## config.mk

```make
export PLATFORM = asap7
export DESIGN_NAME = posit_encode
export DESIGN_NICKNAME = d
export VERILOG_FILES = /design/src/rtl/posit_encode.sv
export SDC_FILE = /design/constraint.sdc
export NUM_CORES = 1
export LEC_CHECK = 0
export ABC_CLOCK_PERIOD_IN_PS = 328
export BUFFER_PORTS_ARGS = -buffer_cell BUFx2_ASAP7_75t_R
export CAP_MARGIN = 20
export CORE_ASPECT_RATIO = 0.5
export CORE_MARGIN = 1
export CORE_UTILIZATION = 54
export CORNER = BC
export CTS_CLUSTER_SIZE = 16
export DETAILED_ROUTE_END_ITERATION = 8
export HOLD_SLACK_MARGIN = 15.0
export PLACE_DENSITY = 0.78
export SETUP_SLACK_MARGIN = 5.0
export SLEW_MARGIN = 15
export SYNTH_ARGS = -nofsm -noshare
export SYNTH_HDL_FRONTEND = slang
export SYNTH_SLANG_ARGS = --single-unit
```

## constraint.sdc

```tcl
# times in ps, capacitances in fF
create_clock -name clk -period 328 [get_ports clk]
set_input_delay 65.6 -clock clk [delete_from_list [all_inputs] [get_ports clk]]
set_output_delay 65.6 -clock clk [all_outputs]
set_load 2 [all_outputs]
```

## src/rtl/posit_encode.sv

```systemverilog
// Posit<32,3> encoder: serially builds the regime/exponent/fraction body,
// then applies round-to-nearest-even and the sign.
module posit_encode #(
  parameter int unsigned N  = 32,
  parameter int unsigned ES = 3
) (
  input  logic         clk,
  input  logic         reset,
  input  logic         start,
  input  logic         sign_in,
  input  logic         nar_in,
  input  logic [9:0]   scale_in,
  input  logic [63:0]  mant_in,
  output logic [N-1:0] result,
  output logic         busy,
  output logic         done
);

  localparam int unsigned BODY_W = N - 1;
  localparam int unsigned FRAC_W = 62;
  localparam int unsigned TAIL_W = ES + FRAC_W;
  localparam int unsigned K_W    = 7;
  localparam int unsigned CNT_W  = 5;

  typedef enum logic [2:0] {
    IDLE, LOAD, REGIME, EXPO, FRAC, ROUND, DONE_ST
  } state_t;

  state_t                 r_state, w_state_nx;
  logic                   r_sign, r_nar, r_zero;
  logic signed [K_W-1:0]  r_k;
  logic [TAIL_W-1:0]      r_tail;
  logic [BODY_W-1:0]      r_body;
  logic [CNT_W-1:0]       r_fill, r_run;
  logic [1:0]             r_ecnt;
  logic                   r_guard, r_sticky;
  logic [N-1:0]           r_result;
  logic                   r_busy, r_done;

  logic                   w_kpos, w_special, w_last;
  logic [CNT_W-1:0]       w_run_init;
  logic [N-1:0]           w_special_val, w_round_val, w_word;
  logic                   w_bit, w_inc;
  logic [TAIL_W-1:0]      w_tail_nx;
  logic [BODY_W-1:0]      w_body_sum, w_body_fin;
  logic                   w_accept, w_load, w_shift, w_round;

  assign result = r_result;
  assign busy   = r_busy;
  assign done   = r_done;

  // Classification of the latched request and regime run length
  assign w_kpos     = ~r_k[K_W-1];
  assign w_special  = r_nar | r_zero | (r_k >= 7'sd30) | (r_k <= -7'sd31);
  assign w_run_init = w_kpos ? CNT_W'(r_k + 7'sd1) : CNT_W'(-r_k);
  assign w_last     = (r_fill == CNT_W'(BODY_W - 1));

  // Special-case words (NaR and zero are unsigned)
  always_comb begin
    w_special_val = '0;
    if (r_nar)             w_special_val = N'(32'h8000_0000);
    else if (r_zero)       w_special_val = '0;
    else if (r_k >= 7'sd30) w_special_val = r_sign ? N'(32'h8000_0001) : N'(32'h7FFF_FFFF);
    else                   w_special_val = r_sign ? N'(32'hFFFF_FFFF) : N'(32'h0000_0001);
  end

  // Next stream bit and the remaining tail after this cycle's shift
  always_comb begin
    w_bit     = r_tail[TAIL_W-1];
    w_tail_nx = {r_tail[TAIL_W-2:0], 1'b0};
    if (r_state == REGIME) begin
      w_bit     = (r_run != '0) ? w_kpos : ~w_kpos;
      w_tail_nx = r_tail;
    end
  end

  // Round-to-nearest-even, saturating at maxpos and never reaching zero
  assign w_inc       = r_guard & (r_body[0] | r_sticky);
  assign w_body_sum  = (&r_body) ? r_body : r_body + BODY_W'(w_inc);
  assign w_body_fin  = (w_body_sum == '0) ? BODY_W'(1) : w_body_sum;
  assign w_word      = {1'b0, w_body_fin};
  assign w_round_val = r_sign ? ('0 - w_word) : w_word;

  // State register
  always_ff @(posedge clk or negedge reset) begin
    if (!reset) r_state <= IDLE;
    else        r_state <= w_state_nx;
  end

  // Next-state logic
  always_comb begin
    w_state_nx = r_state;
    case (r_state)
      IDLE:    if (start) w_state_nx = LOAD;
      LOAD:    w_state_nx = w_special ? DONE_ST : REGIME;
      REGIME:  if (w_last) w_state_nx = ROUND;
               else if (r_run == '0) w_state_nx = EXPO;
      EXPO:    if (w_last) w_state_nx = ROUND;
               else if (r_ecnt == 2'd2) w_state_nx = FRAC;
      FRAC:    if (w_last) w_state_nx = ROUND;
      ROUND:   w_state_nx = DONE_ST;
      DONE_ST: w_state_nx = IDLE;
      default: w_state_nx = IDLE;
    endcase
  end

  // Datapath control decoded from state
  always_comb begin
    w_accept = 1'b0;
    w_load   = 1'b0;
    w_shift  = 1'b0;
    w_round  = 1'b0;
    case (r_state)
      IDLE:               w_accept = start;
      LOAD:               w_load   = 1'b1;
      REGIME, EXPO, FRAC: w_shift  = 1'b1;
      ROUND:              w_round  = 1'b1;
      default:            ;
    endcase
  end

  // Datapath and registered outputs
  always_ff @(posedge clk or negedge reset) begin
    if (!reset) begin
      r_sign   <= 1'b0;
      r_nar    <= 1'b0;
      r_zero   <= 1'b0;
      r_k      <= '0;
      r_tail   <= '0;
      r_body   <= '0;
      r_fill   <= '0;
      r_run    <= '0;
      r_ecnt   <= '0;
      r_guard  <= 1'b0;
      r_sticky <= 1'b0;
      r_result <= '0;
      r_busy   <= 1'b0;
      r_done   <= 1'b0;
    end else begin
      r_busy <= (w_state_nx != IDLE);
      r_done <= (r_state == DONE_ST);
      if (w_accept) begin
        r_sign <= sign_in;
        r_nar  <= nar_in;
        r_zero <= (mant_in == 64'd0);
        r_k    <= $signed(scale_in[9:ES]);
        r_tail <= {scale_in[ES-1:0], mant_in[FRAC_W-1:0]};
      end
      if (w_load) begin
        r_body   <= '0;
        r_fill   <= '0;
        r_run    <= w_run_init;
        r_ecnt   <= '0;
        r_guard  <= 1'b0;
        r_sticky <= 1'b0;
        if (w_special) r_result <= w_special_val;
      end
      if (w_shift) begin
        r_body <= {r_body[BODY_W-2:0], w_bit};
        r_fill <= r_fill + CNT_W'(1);
        r_tail <= w_tail_nx;
        if (r_state == REGIME && r_run != '0) r_run <= r_run - CNT_W'(1);
        if (r_state == EXPO) r_ecnt <= r_ecnt + 2'd1;
        if (w_last) begin
          r_guard  <= w_tail_nx[TAIL_W-1];
          r_sticky <= |w_tail_nx[TAIL_W-2:0];
        end
      end
      if (w_round) r_result <= w_round_val;
    end
  end

endmodule

```

==> key figures, run 1 <==
Outcome
  – Status: finished with violations
  – Failing checks: setup timing

Clock network
  – H-tree Lvls: 4
  – Bufs on Longest Clock Path: 2
  – CTS tree: built
  – Reg clk slew, reported paths: 11 ps
  – Total CTS buffers: 17
  – Clk sinks: ~160
  – Clock latency on the worst-skew pair: 62 ps
  – CTS root buf: BUFx8

Critical path
  – CP top delay family: simple AND/OR/NAND/NOR gates
  – CP most frequent cell: OR3x2
  – Crit. End Element: flip-flop
  – Reg-to-reg endpoint: result[19]
  – CP Launch Point: r_body[1]
  – R2R Path Start: r_body[1]
  – Max stage delay on crit path: between 40 and 50 ps
  – Peak fanout along the critical path: 7
  – Crit-path slowest cell: OR5x2
  – Critical Path RT: between 300 and 400 ps
  – Instance count on the critical path: 11
  – Buf/Inv on CP: 1
  – Reg2reg path depth: 11
  – Arr. time, crit path: 382 ps
  – Critical path, cell by cell: OR5x2 > OR3x2 > OR3x2 > OR4x1 > AOI22x1 > AND3x1 > AOI21x1 > BUFx6f > OA211x2 > XOR2x2 > AO21x1
  – Register-to-Register Setup Slack: -9 ps
  – Setup CP Type: reg2reg
  – Startpoint Class: flip-flop
  – Worst Setup EP: result[19]

Global route
  – GRT overflow: 0
  – Vias in the first global route: between 10,000 and 15,000
  – Global-route wire length before repair: approximately 5600 um
  – GRT Overall Usage: roughly 12%
  – Largest net degree at the start of global routing: 80

Logic synthesis
  – Synth area leader: DFFASRHQNx1
  – Main synth FF type: DFFASRHQNx1
  – Sequential fraction of the synthesis area: approximately 40%
  – Netlist cell types: 42
  – Synthesized area: around 150 um^2
  – Ys async rst share: 100%
  – Syn avg cell area: 0.143 um^2
  – Synth Instances: approximately 1,000
  – Top cell type's share of synthesized area: about two fifths
  – Count of state elements after synthesis: approximately 160
  – Synthesis warning total: 1
  – Top cells by area, synth: DFFASRHQNx1 (40%), AO222x2 (5.6%), AO21x1 (5.5%)

Timing
  – Final setup fails: 20
  – RSZ-0062 raised after global routing: true
  – Max_slew headroom: about 56%
  – WHS: between 15 and 20 ps
  – Actual slew at the worst max-slew pin: around 140 ps
  – Final worst clock skew: 5.80 ps
  – Tmin final: 337 ps
  – Highest clock rate: about 3000 MHz
  – Worst Setup Slack, final: -9.08 ps
  – Max Slew Vio Count: 0
  – Final hold violations: 0
  – Setup TNS: -86.4 ps
  – Final period util: 103%

Die
  – Num ports: 113
  – # rows: 42
  – Core ar.: around 260 um^2
  – Overall die area: 347 um^2
  – Die extent in x: about 25 um
  – Starting Density: between 50% and 60%
  – DIE HEIGHT: ~14 um

Final layout
  – Finished Cell Area: ~180 um^2
  – Fill count: approximately 1,300
  – Share of layout cells above drive strength 1: a little over a third
  – FF+latch area: between 50 and 60 um^2
  – Multi-input gate area: between 70 and 80 um^2
  – Commonest non-fill, non-tap cells in the layout: DFFASRHQNx1 (157), TIEHIx1 (157), BUFx3 (133)
  – Final nets: approximately 1,500
  – Layout area overhead: 21.7%
  – Final Util: 67.8%
  – Antenna Cells: 0

Placed design
  – Area post-placement: ~170 um^2
  – RePlAce Congestion: around 0.64
  – Port buffer count: 112
  – Dpl ws: -9.45 ps
  – DP HPWL: 2710 um

Routing
  – Vias per Instance: between 8 and 9
  – DRT iter0 DRCs: between 300 and 400
  – Remaining DRCs: 0
  – Drt wl/cell: between 2 and 2.5 um
  – Vias: roughly 12,000
  – Detailed Route WL: 3570 um
  – Initial DRT Pass Iterations: 4
  – Antenna Nets Post-Route: 0

Pwr
  – IR Drop Worst-Case VDD: around 18 mV
  – Leak: around 100 nW
  – Power Dens Cells: between 30,000 and 40,000 mW/mm^2

Run
  – Max_cap viols: 0

Worst hold path
  – Worst Hold Class: in2reg
## where the power goes
part | leakage [nW] | internal, W | switching [W]
logic | 76.7 | 0.00177 | 0.00164
clock network | 6.84 | 0.000537 | 0.000353
registers | 17.6 | 0.00117 | 0.000309
## worst min path at each step
stage / from / end / depth (start not counted)
3_5_place_dp: result[28] / result[28] / 1
6_report: scale_in[7] / r_k[4] / 2
3_3_place_gp: result[28] / result[28] / 1
2_1_floorplan: result[28] / result[28] / 1
5_1_grt: scale_in[7] / r_k[4] / 2
4_1_cts: scale_in[6] / r_k[3] / 2
## Yosys cell counts (all sizes together) (2+ instances only)
cell / number
AO221: 5
OR5: 14
AND4: 31
DFFASRHQN: 157
AND3: 33
NOR2: 30
OA31: 3
AND2: 29
AO21: 94
AO222: 47
AO22: 2
AOI221: 14
AO31: 4
XOR2: 20
OA21: 19
INV: 124
OA22: 2
NOR3: 6
OR2: 16
AOI211: 5
OAI21: 51
AOI22: 4
AO32: 24
BUF: 83
NAND2: 29
NAND3: 3
OA211: 15
XNOR2: 32
AOI21: 14
OR3: 63
AND5: 18
OR4: 35
## stage by stage
stage	total power (W)	cells
6_report	0.00578	1477
3_3_place_gp	0.00473	1425
3_5_place_dp	0.00478	1425
4_1_cts	0.00572	1468
5_1_grt	0.00594	1477
2_1_floorplan	0.00424	1184
## sequential cells by signal, indices dropped and copies added (netlist names)
signal    cells
r_zero        1
r_guard       1
result       32
r_tail       65
r_run         5
r_body       31
r_sticky      1
busy          1
r_k           7
r_sign        1
r_ecnt        2
r_nar         1
done          1
r_fill        5
r_state       3
## layer usage
metal	wire, um	vias up	GRT usage [%]	share of wire (%)
M2	1190	6570	28.3	33
M1	-	4320	-	-
M6	0	0	0	0
M5	127	2	3.61	3.6
M7	0	-	0	0
M4	467	146	3.55	13
M3	1790	1075	25.3	50
## cell families after synthesis
group,synth area share (%)
other cells,0.0297
compound gates,25.6
buf+inv,8.20
flops,40.4
simple gates,20.0
xor+xnor,5.75
fa+ha+maj,0.0890
## area by class of cell
class	instances	share of cell area [%]
Sequential cell	157	33.2
Inverter	124	3.02
Clock inverter	12	1.01
Timing Repair Buffer	259	11.9
Tap cell	84	1.36
Multi-Input combinational cell	664	42.4
Tie cell	157	3.83
Clock buffer	20	3.26
## repair_timing
action | CTS | global route
setup buffers | 6 | 6
hold buffers | 4 | 3
gates resized for setup | 5 | 2
endpoints found under the hold margin | 11 | 3
pin swaps | 14 | 9
endpoints found under the setup margin | 28 | 30
cloned | 1 | 0
## worst reg2reg max path, delay by kind of cell (launching register included)
| family | cells | stage delay [ps] |
|---|---|---|
| xor+xnor | 1 | 24 |
| flops | 1 | 43 |
| buf+inv | 1 | 17 |
| compound gates | 4 | 69 |
| simple gates | 5 | 170 |
(Power assumes the default switching activity.)
==> run 2, diff against run 1 <==
--- a/config.mk
+++ b/config.mk
@@ -15,7 +15,7 @@
 export CTS_CLUSTER_SIZE = 16
 export DETAILED_ROUTE_END_ITERATION = 8
 export HOLD_SLACK_MARGIN = 15.0
-export PLACE_DENSITY = 0.78
+export PLACE_DENSITY = 0.79
 export SETUP_SLACK_MARGIN = 5.0
 export SLEW_MARGIN = 15
 export SYNTH_ARGS = -nofsm -noshare
==> run 2 against run 1 <==
Net effect: the flow still finishes with violations (setup timing); die area unchanged; via count rose by 3.2%; first-iteration DRC count is 21% higher; setup slack got worse by 4.2 ps; critical endpoint is now result[28].
==> key figures, run 2 (synthesis gave the netlist of run 1 again) <==
Die
  – Starting Density: 55.7% (unchanged)
  – Overall die area: 347 um^2 (unchanged)
  – Core ar.: 265 um^2 (unchanged)
  – Num ports: 113 (unchanged)
  – Die extent in x: 25.4 um (unchanged)
  – DIE HEIGHT: 13.7 um (unchanged)
  – # rows: 42 (unchanged)

Clock network
  – Clk sinks: 157 (unchanged)
  – Reg clk slew, reported paths: 11 ps (about the same)
  – H-tree Lvls: 4 (unchanged)
  – Bufs on Longest Clock Path: 2 (unchanged)
  – Total CTS buffers: 17 (unchanged)
  – CTS tree: built (unchanged)
  – Clock latency on the worst-skew pair: 64 ps (was 62 ps)
  – CTS root buf: BUFx8 (unchanged)

Final layout
  – Commonest non-fill, non-tap cell in the layout: BUFx3
  – Final nets: 1,501 (was 1,459)
  – Max FFs per register: 65 (unchanged)
  – Finished Cell Area: 184 um^2 (was 179 um^2)
  – Share of layout cells above drive strength 1: 37.0% (was 34.7%)
  – Layout area overhead: 24.8% (was 21.7%)
  – Reg with most FFs: r_tail (unchanged)
  – Final Util: 69.6% (was 67.8%)
  – Antenna Cells: 0 (unchanged)
  – Post-Layout Cell Count: 1,519 (was 1,477)
  – Commonest non-fill, non-tap cells in the layout: BUFx3 (171), DFFASRHQNx1 (157), TIEHIx1 (157) (was DFFASRHQNx1 (157), TIEHIx1 (157), BUFx3 (133))

Pwr
  – IR Drop Worst-Case VDD: 17.5 mV (about the same)
  – P_sw: 0.00236 W (was 0.00230 W)
  – Sequential share of power: 24.9% (was 25.6%)
  – Pint: 0.00355 W (was 0.00347 W)
  – Gate power share: 60.4% (was 59.0%)
  – Clock share of power: 14.7% (was 15.4%)
  – Power Dens Cells: 32,200 mW/mm^2 (about the same)
  – Leak: 108 nW (was 101 nW)
  – Switch share: 39.9% (about the same)

Outcome
  – Status: finished with violations (unchanged)
  – Failing checks: setup timing (unchanged)

Critical path
  – Reg2reg path depth: 13 (was 11)
  – Critical path, cell by cell: BUFx3 > OR5x1 > OR3x1 > XNOR2x2 > AND4x1 > AND4x1 > BUFx3 > AND4x2 > BUFx3 > AO31x2 > XOR2x2 > OA21x2 > AOI21x1 (was OR5x2 > OR3x2 > OR3x2 > OR4x1 > AOI22x1 > AND3x1 > AOI21x1 > BUFx6f > OA211x2 > XOR2x2 > AO21x1)
  – Register-to-Register Setup Slack: -13 ps (was -9 ps)
  – Arr. time, crit path: 385 ps (was 382 ps)
  – CP top delay family: simple AND/OR/NAND/NOR gates (unchanged)
  – CP most frequent cell: BUFx3 (was OR3x2)
  – Crit. End Element: flip-flop (unchanged)
  – CP Launch Point: r_body[1] (unchanged)
  – Critical Path RT: 372 ps (was 373 ps)
  – Buf/Inv on CP: 3 (was 1)
  – R2R Path Start: r_body[1] (unchanged)
  – Setup CP Type: reg2reg (unchanged)
  – Worst Setup EP: result[28] (was result[19])
  – Reg-to-reg endpoint: result[28] (was result[19])
  – Crit-path slowest cell: DFFASRHQNx1 (was OR5x2)
  – Max stage delay on crit path: 46 ps (was 49 ps)
  – Instance count on the critical path: 13 (was 11)
  – Startpoint Class: flip-flop (unchanged)
  – Peak fanout along the critical path: 4 (was 7)

Timing
  – RSZ-0062 raised after global routing: true (unchanged)
  – Final period util: 104% (was 103%)
  – Actual slew at the worst max-slew pin: 133 ps (was 141 ps)
  – Max_slew headroom: 58.4% (was 55.9%)
  – Final worst clock skew: 7.19 ps (was 5.80 ps)
  – Final hold violations: 0 (unchanged)
  – Tmin final: 341 ps (was 337 ps)
  – Final setup fails: 25 (was 20)
  – Worst Setup Slack, final: -13.3 ps (was -9.08 ps)
  – Max Slew Vio Count: 0 (unchanged)
  – Highest clock rate: 2930 MHz (was 2970 MHz)

Global route
  – Vias in the first global route: 11,300 (was 11,000)
  – Global-route wire length before repair: 5790 um (was 5610 um)
  – GRT Overall Usage: 12.8% (was 12.4%)
  – Largest net degree at the start of global routing: 80 (unchanged)
  – GRT overflow: 0 (unchanged)

Placed design
  – DP HPWL: 2700 um (was 2710 um)
  – Area post-placement: 172 um^2 (was 170 um^2)
  – Dpl ws: -16.3 ps (was -9.45 ps)
  – RePlAce Congestion: 0.650 (was 0.642)
  – Cell count after placement: 1,445 (was 1,425)
  – Port buffer count: 112 (unchanged)

Routing
  – Detailed Route WL: 3680 um (was 3570 um)
  – M3 WL: 1860 um (was 1790 um)
  – WL M4: 561 um (was 467 um)
  – DRT iter0 DRCs: 425 (was 352)
  – Vias: 12,500 (was 12,100)
  – Vias per Instance: 8.23 (was 8.20)
  – Wire length on M2: 1160 um (was 1190 um)
  – Drt wl/cell: 2.42 um (about the same)
  – Remaining DRCs: 0 (unchanged)
  – Antenna Nets Post-Route: 0 (unchanged)
  – Initial DRT Pass Iterations: 4 (unchanged)

Worst hold path
  – Worst Hold Class: in2reg (unchanged)
  – Worst Min Path Start: scale_in[6] (was scale_in[7])

Run
  – Max_cap viols: 0 (unchanged)
-- run 2: cell count changes in the layout (fill, tap and decap cells not counted), sizes merged --
cell	previous run	this run
INV	133	135
AOI21	14	15
OR5	14	15
BUF	279	318
CKINVDC	3	2
-- run 2: worst min path at each step --
stage,endpoint,slack [ps],depth (start not counted)
6_report,r_k[3],18,2
3_3_place_gp,result[28],40,1
5_1_grt,r_k[3],16,2
4_1_cts,r_tail[0],16,2
3_5_place_dp,result[28],41,1
2_1_floorplan,result[28],38,1
-- run 2: what timing repair did --
item / 4_1_cts / 5_1_grt
endpoints found under the setup margin: 30 / 30
hold buffers: 1 / 0
pin swaps: 30 / 28
cloned: 3 / 0
setup buffers: 28 / 10
resized for setup: 9 / 8
endpoints found under the hold margin: 4 / 0
-- run 2: cell type report --
type                            count  area (um^2)
Clock buffer                       19         5.61
Clock inverter                     13         1.66
Fill cell                        1214         80.5
Inverter                          124         5.42
Multi-Input combinational cell    666         77.1
Sequential cell                   157         59.5
Tap cell                           84         2.45
Tie cell                          157         6.87
Timing Repair Buffer              299         25.4
-- run 2: power by group through the flow --
stage | clock network (W) | registers (W) | logic [W]
after detailed placement | 0 | 0.00147 | 0.00332
after global placement | 0 | 0.00147 | 0.00328
after global routing | 0.000895 | 0.00149 | 0.00370
after CTS | 0.000870 | 0.00146 | 0.00350
after floorplan | 0 | 0.00140 | 0.00283
final | 0.000869 | 0.00147 | 0.00357
-- run 2: routing by layer --
| layer | track usage, % | part of all wire, % |
|---|---|---|
| M6 | 0 | 0 |
| M2 | 29.4 | 31 |
| M5 | 2.82 | 2.8 |
| M4 | 4.30 | 15 |
| M7 | 0 | 0 |
| M3 | 26.0 | 51 |
-- run 2: per-stage QoR --
step	setup TNS (ps)	hold WS [ps]	total power, W
floorplan	-216	38.0	0.00424
global placement	-147	39.8	0.00475
detailed placement	-239	41.5	0.00480
CTS	-70.2	16.4	0.00584
global route	-408	15.8	0.00608
finish	-223	18.1	0.00592
==> run 3, diff against run 2 <==
--- a/config.mk
+++ b/config.mk
@@ -17,6 +17,7 @@
 export HOLD_SLACK_MARGIN = 15.0
 export PLACE_DENSITY = 0.79
 export SETUP_SLACK_MARGIN = 5.0
+export SKIP_CTS_REPAIR_TIMING = 1
 export SLEW_MARGIN = 15
 export SYNTH_ARGS = -nofsm -noshare
 export SYNTH_HDL_FRONTEND = slang
==> run 3 against run 2 <==
Net effect: the run still ends with setup timing unresolved; sequential power barely moved; sequential share of layout area grew 0.35 points; core utilization is 0.75 points lower; critical endpoint is now result[16]; combinational power is 2% lower; global-route usage fell by 0.36 points; largest cell class unchanged; critical path type unchanged; clock power about the same; clock-buffer cell count unchanged.
==> key figures, run 3 (synthesis gave the netlist of run 1 again) <==
Timing
  – RSZ-0062 raised after global routing: true (unchanged)
  – Final period util: 106% (was 104%)
  – Max Slew Vio Count: 0 (unchanged)
  – Max_slew headroom: 57.2% (was 58.4%)
  – Final setup fails: 28 (was 25)
  – Tmin final: 347 ps (was 341 ps)
  – Worst Setup Slack, final: -19.2 ps (was -13.3 ps)
  – Final worst clock skew: 6.80 ps (was 7.19 ps)
  – Actual slew at the worst max-slew pin: 137 ps (was 133 ps)
  – Final hold violations: 0 (unchanged)
  – Highest clock rate: 2880 MHz (was 2930 MHz)

Final layout
  – Reg with most FFs: r_tail (unchanged)
  – Share of layout cells above drive strength 1: 36.0% (was 37.0%)
  – Antenna Cells: 0 (unchanged)
  – Layout area overhead: 23.4% (was 24.8%)
  – Max FFs per register: 65 (unchanged)
  – Final nets: 1,483 (was 1,501)
  – Finished Cell Area: 182 um^2 (was 184 um^2)
  – Fill count: 1,250 (was 1,214)
  – Commonest non-fill, non-tap cell in the layout: BUFx3 (unchanged)
  – Commonest non-fill, non-tap cells in the layout: BUFx3 (158), DFFASRHQNx1 (157), TIEHIx1 (157) (was BUFx3 (171), DFFASRHQNx1 (157), TIEHIx1 (157))

Worst hold path
  – Worst Hold Class: in2async (was in2reg)

Global route
  – Global-route wire length before repair: 5630 um (was 5790 um)
  – GRT Overall Usage: 12.4% (was 12.8%)
  – Largest net degree at the start of global routing: 80 (unchanged)
  – Vias in the first global route: 11,000 (was 11,300)
  – GRT overflow: 0 (unchanged)

Die
  – Num ports: 113 (unchanged)
  – DIE HEIGHT: 13.7 um (unchanged)
  – Starting Density: 55.7% (unchanged)
  – # rows: 42 (unchanged)
  – Overall die area: 347 um^2 (unchanged)
  – Die extent in x: 25.4 um (unchanged)
  – Core ar.: 265 um^2 (unchanged)

Critical path
  – Register-to-Register Setup Slack: -19 ps (was -13 ps)
  – Crit. End Element: flip-flop (unchanged)
  – Arr. time, crit path: 390 ps (was 385 ps)
  – Startpoint Class: flip-flop (unchanged)
  – Critical Path RT: 370 ps (was 372 ps)
  – Setup CP Type: reg2reg (unchanged)
  – Peak fanout along the critical path: 5 (was 4)

Pwr
  – Switch share: 40.0% (was 39.9%)
  – Pint: 0.00351 W (was 0.00355 W)
  – IR Drop Worst-Case VDD: 17.3 mV (was 17.5 mV)
  – Gate power share: 60.0% (was 60.4%)
  – Leak: 106 nW (was 108 nW)
  – Power Dens Cells: 32,200 mW/mm^2 (about the same)
  – Clock share of power: 14.8% (was 14.7%)
  – Sequential share of power: 25.2% (was 24.9%)
  – P_sw: 0.00234 W (was 0.00236 W)
  – Total power: 0.00585 W (was 0.00592 W)

Clock network
  – H-tree Lvls: 4 (unchanged)
  – Clk sinks: 157 (unchanged)
  – Clock latency on the worst-skew pair: 63 ps (was 64 ps)
  – CTS root buf: BUFx8 (unchanged)
  – Reg clk slew, reported paths: 11 ps (about the same)
  – CTS tree: built (unchanged)
  – Bufs on Longest Clock Path: 2 (unchanged)
  – Total CTS buffers: 17 (unchanged)

Routing
  – Drt wl/cell: 2.41 um (was 2.42 um)
  – Detailed Route WL: 3610 um (was 3680 um)
  – Vias per Instance: 8.23 (about the same)
  – Vias: 12,400 (was 12,500)
  – Antenna Nets Post-Route: 0 (unchanged)
  – Initial DRT Pass Iterations: 7 (was 4)
  – DRT iter0 DRCs: 413 (was 425)
  – Remaining DRCs: 0 (unchanged)

Placed design
  – Port buffer count: 112 (unchanged)
  – RePlAce Congestion: 0.650 (unchanged)
  – Area post-placement: 172 um^2 (unchanged)
  – DP HPWL: 2700 um (unchanged)

Outcome
  – Status: finished with violations (unchanged)
  – Failing checks: setup timing (unchanged)

Run
  – Max_cap viols: 0 (unchanged)
run 3: cell count changes in the layout (fill, tap and decap cells not counted), moves of 2 or more:
cell    previous run  this run
BUFx6f            15        12
AND2x4             3         1
AND2x2            26        28
BUFx3            171       158
run 3: cell type report:
class,count,area [um^2],area share (%)
clock inverter,13,1.66,0.913
sequential,157,59.5,32.7
tie,157,6.87,3.77
tap,84,2.45,1.35
timing repair buffer,281,23.7,13.0
inverter,124,5.42,2.98
clock buffer,19,5.61,3.08
multi-input combinational,666,76.9,42.2
run 3: worst paths after layout:
check	startpoint	to	cells after the start
max in group asynchronous	reset	result[10]	2
min reg2reg	result[28]	result[28]	1
min	reset	r_tail[46]	1
max	r_guard	result[16]	11
max reg2reg	r_guard	result[16]	11
min in group clk	scale_in[6]	r_k[3]	2
run 3: power groups by stage:
stage | clock (W) | combinational (W) | sequential [W]
CTS | 0.000870 | 0.00334 | 0.00146
floorplan | 0 | 0.00283 | 0.00140
detailed placement | 0 | 0.00332 | 0.00147
global placement | 0 | 0.00328 | 0.00147
global route | 0.000895 | 0.00364 | 0.00149
finish | 0.000869 | 0.00351 | 0.00147
run 3: routing by layer:
| layer | wire (um) | global-route usage, % |
|---|---|---|
| M7 | 0 | 0 |
| M6 | 3 | 0 |
| M5 | 104 | 2.84 |
| M4 | 532 | 4.13 |
| M3 | 1810 | 25.1 |
| M2 | 1160 | 28.8 |
run 3: stage by stage:
step / TNS, ps / util [%] / hold WS [ps] / worst slack, ps / cells
2_1_floorplan: -216 / - / 38.0 / -20.9 / 1184
3_3_place_gp: -147 / 64.9 / 39.8 / -13.4 / 1445
3_5_place_dp: -239 / 64.9 / 41.5 / -16.3 / 1445
4_1_cts: -289 / 67.7 / 13.4 / -18.7 / 1477
5_1_grt: -499 / 68.8 / 15.8 / -24.9 / 1501
6_report: -310 / 68.8 / 14.2 / -19.2 / 1501
run 3: critical path, cell delays in order (launching register included):
cell	delay (ps)
DFFASRHQNx1	46
OR5x2	47
BUFx3	18
OR4x1	23
OR3x1	23
XOR2x2	23
OR5x1	37
OR5x1	39
AND3x4	23
AOI21x1	10
XNOR2x2	27
AOI221x1	10
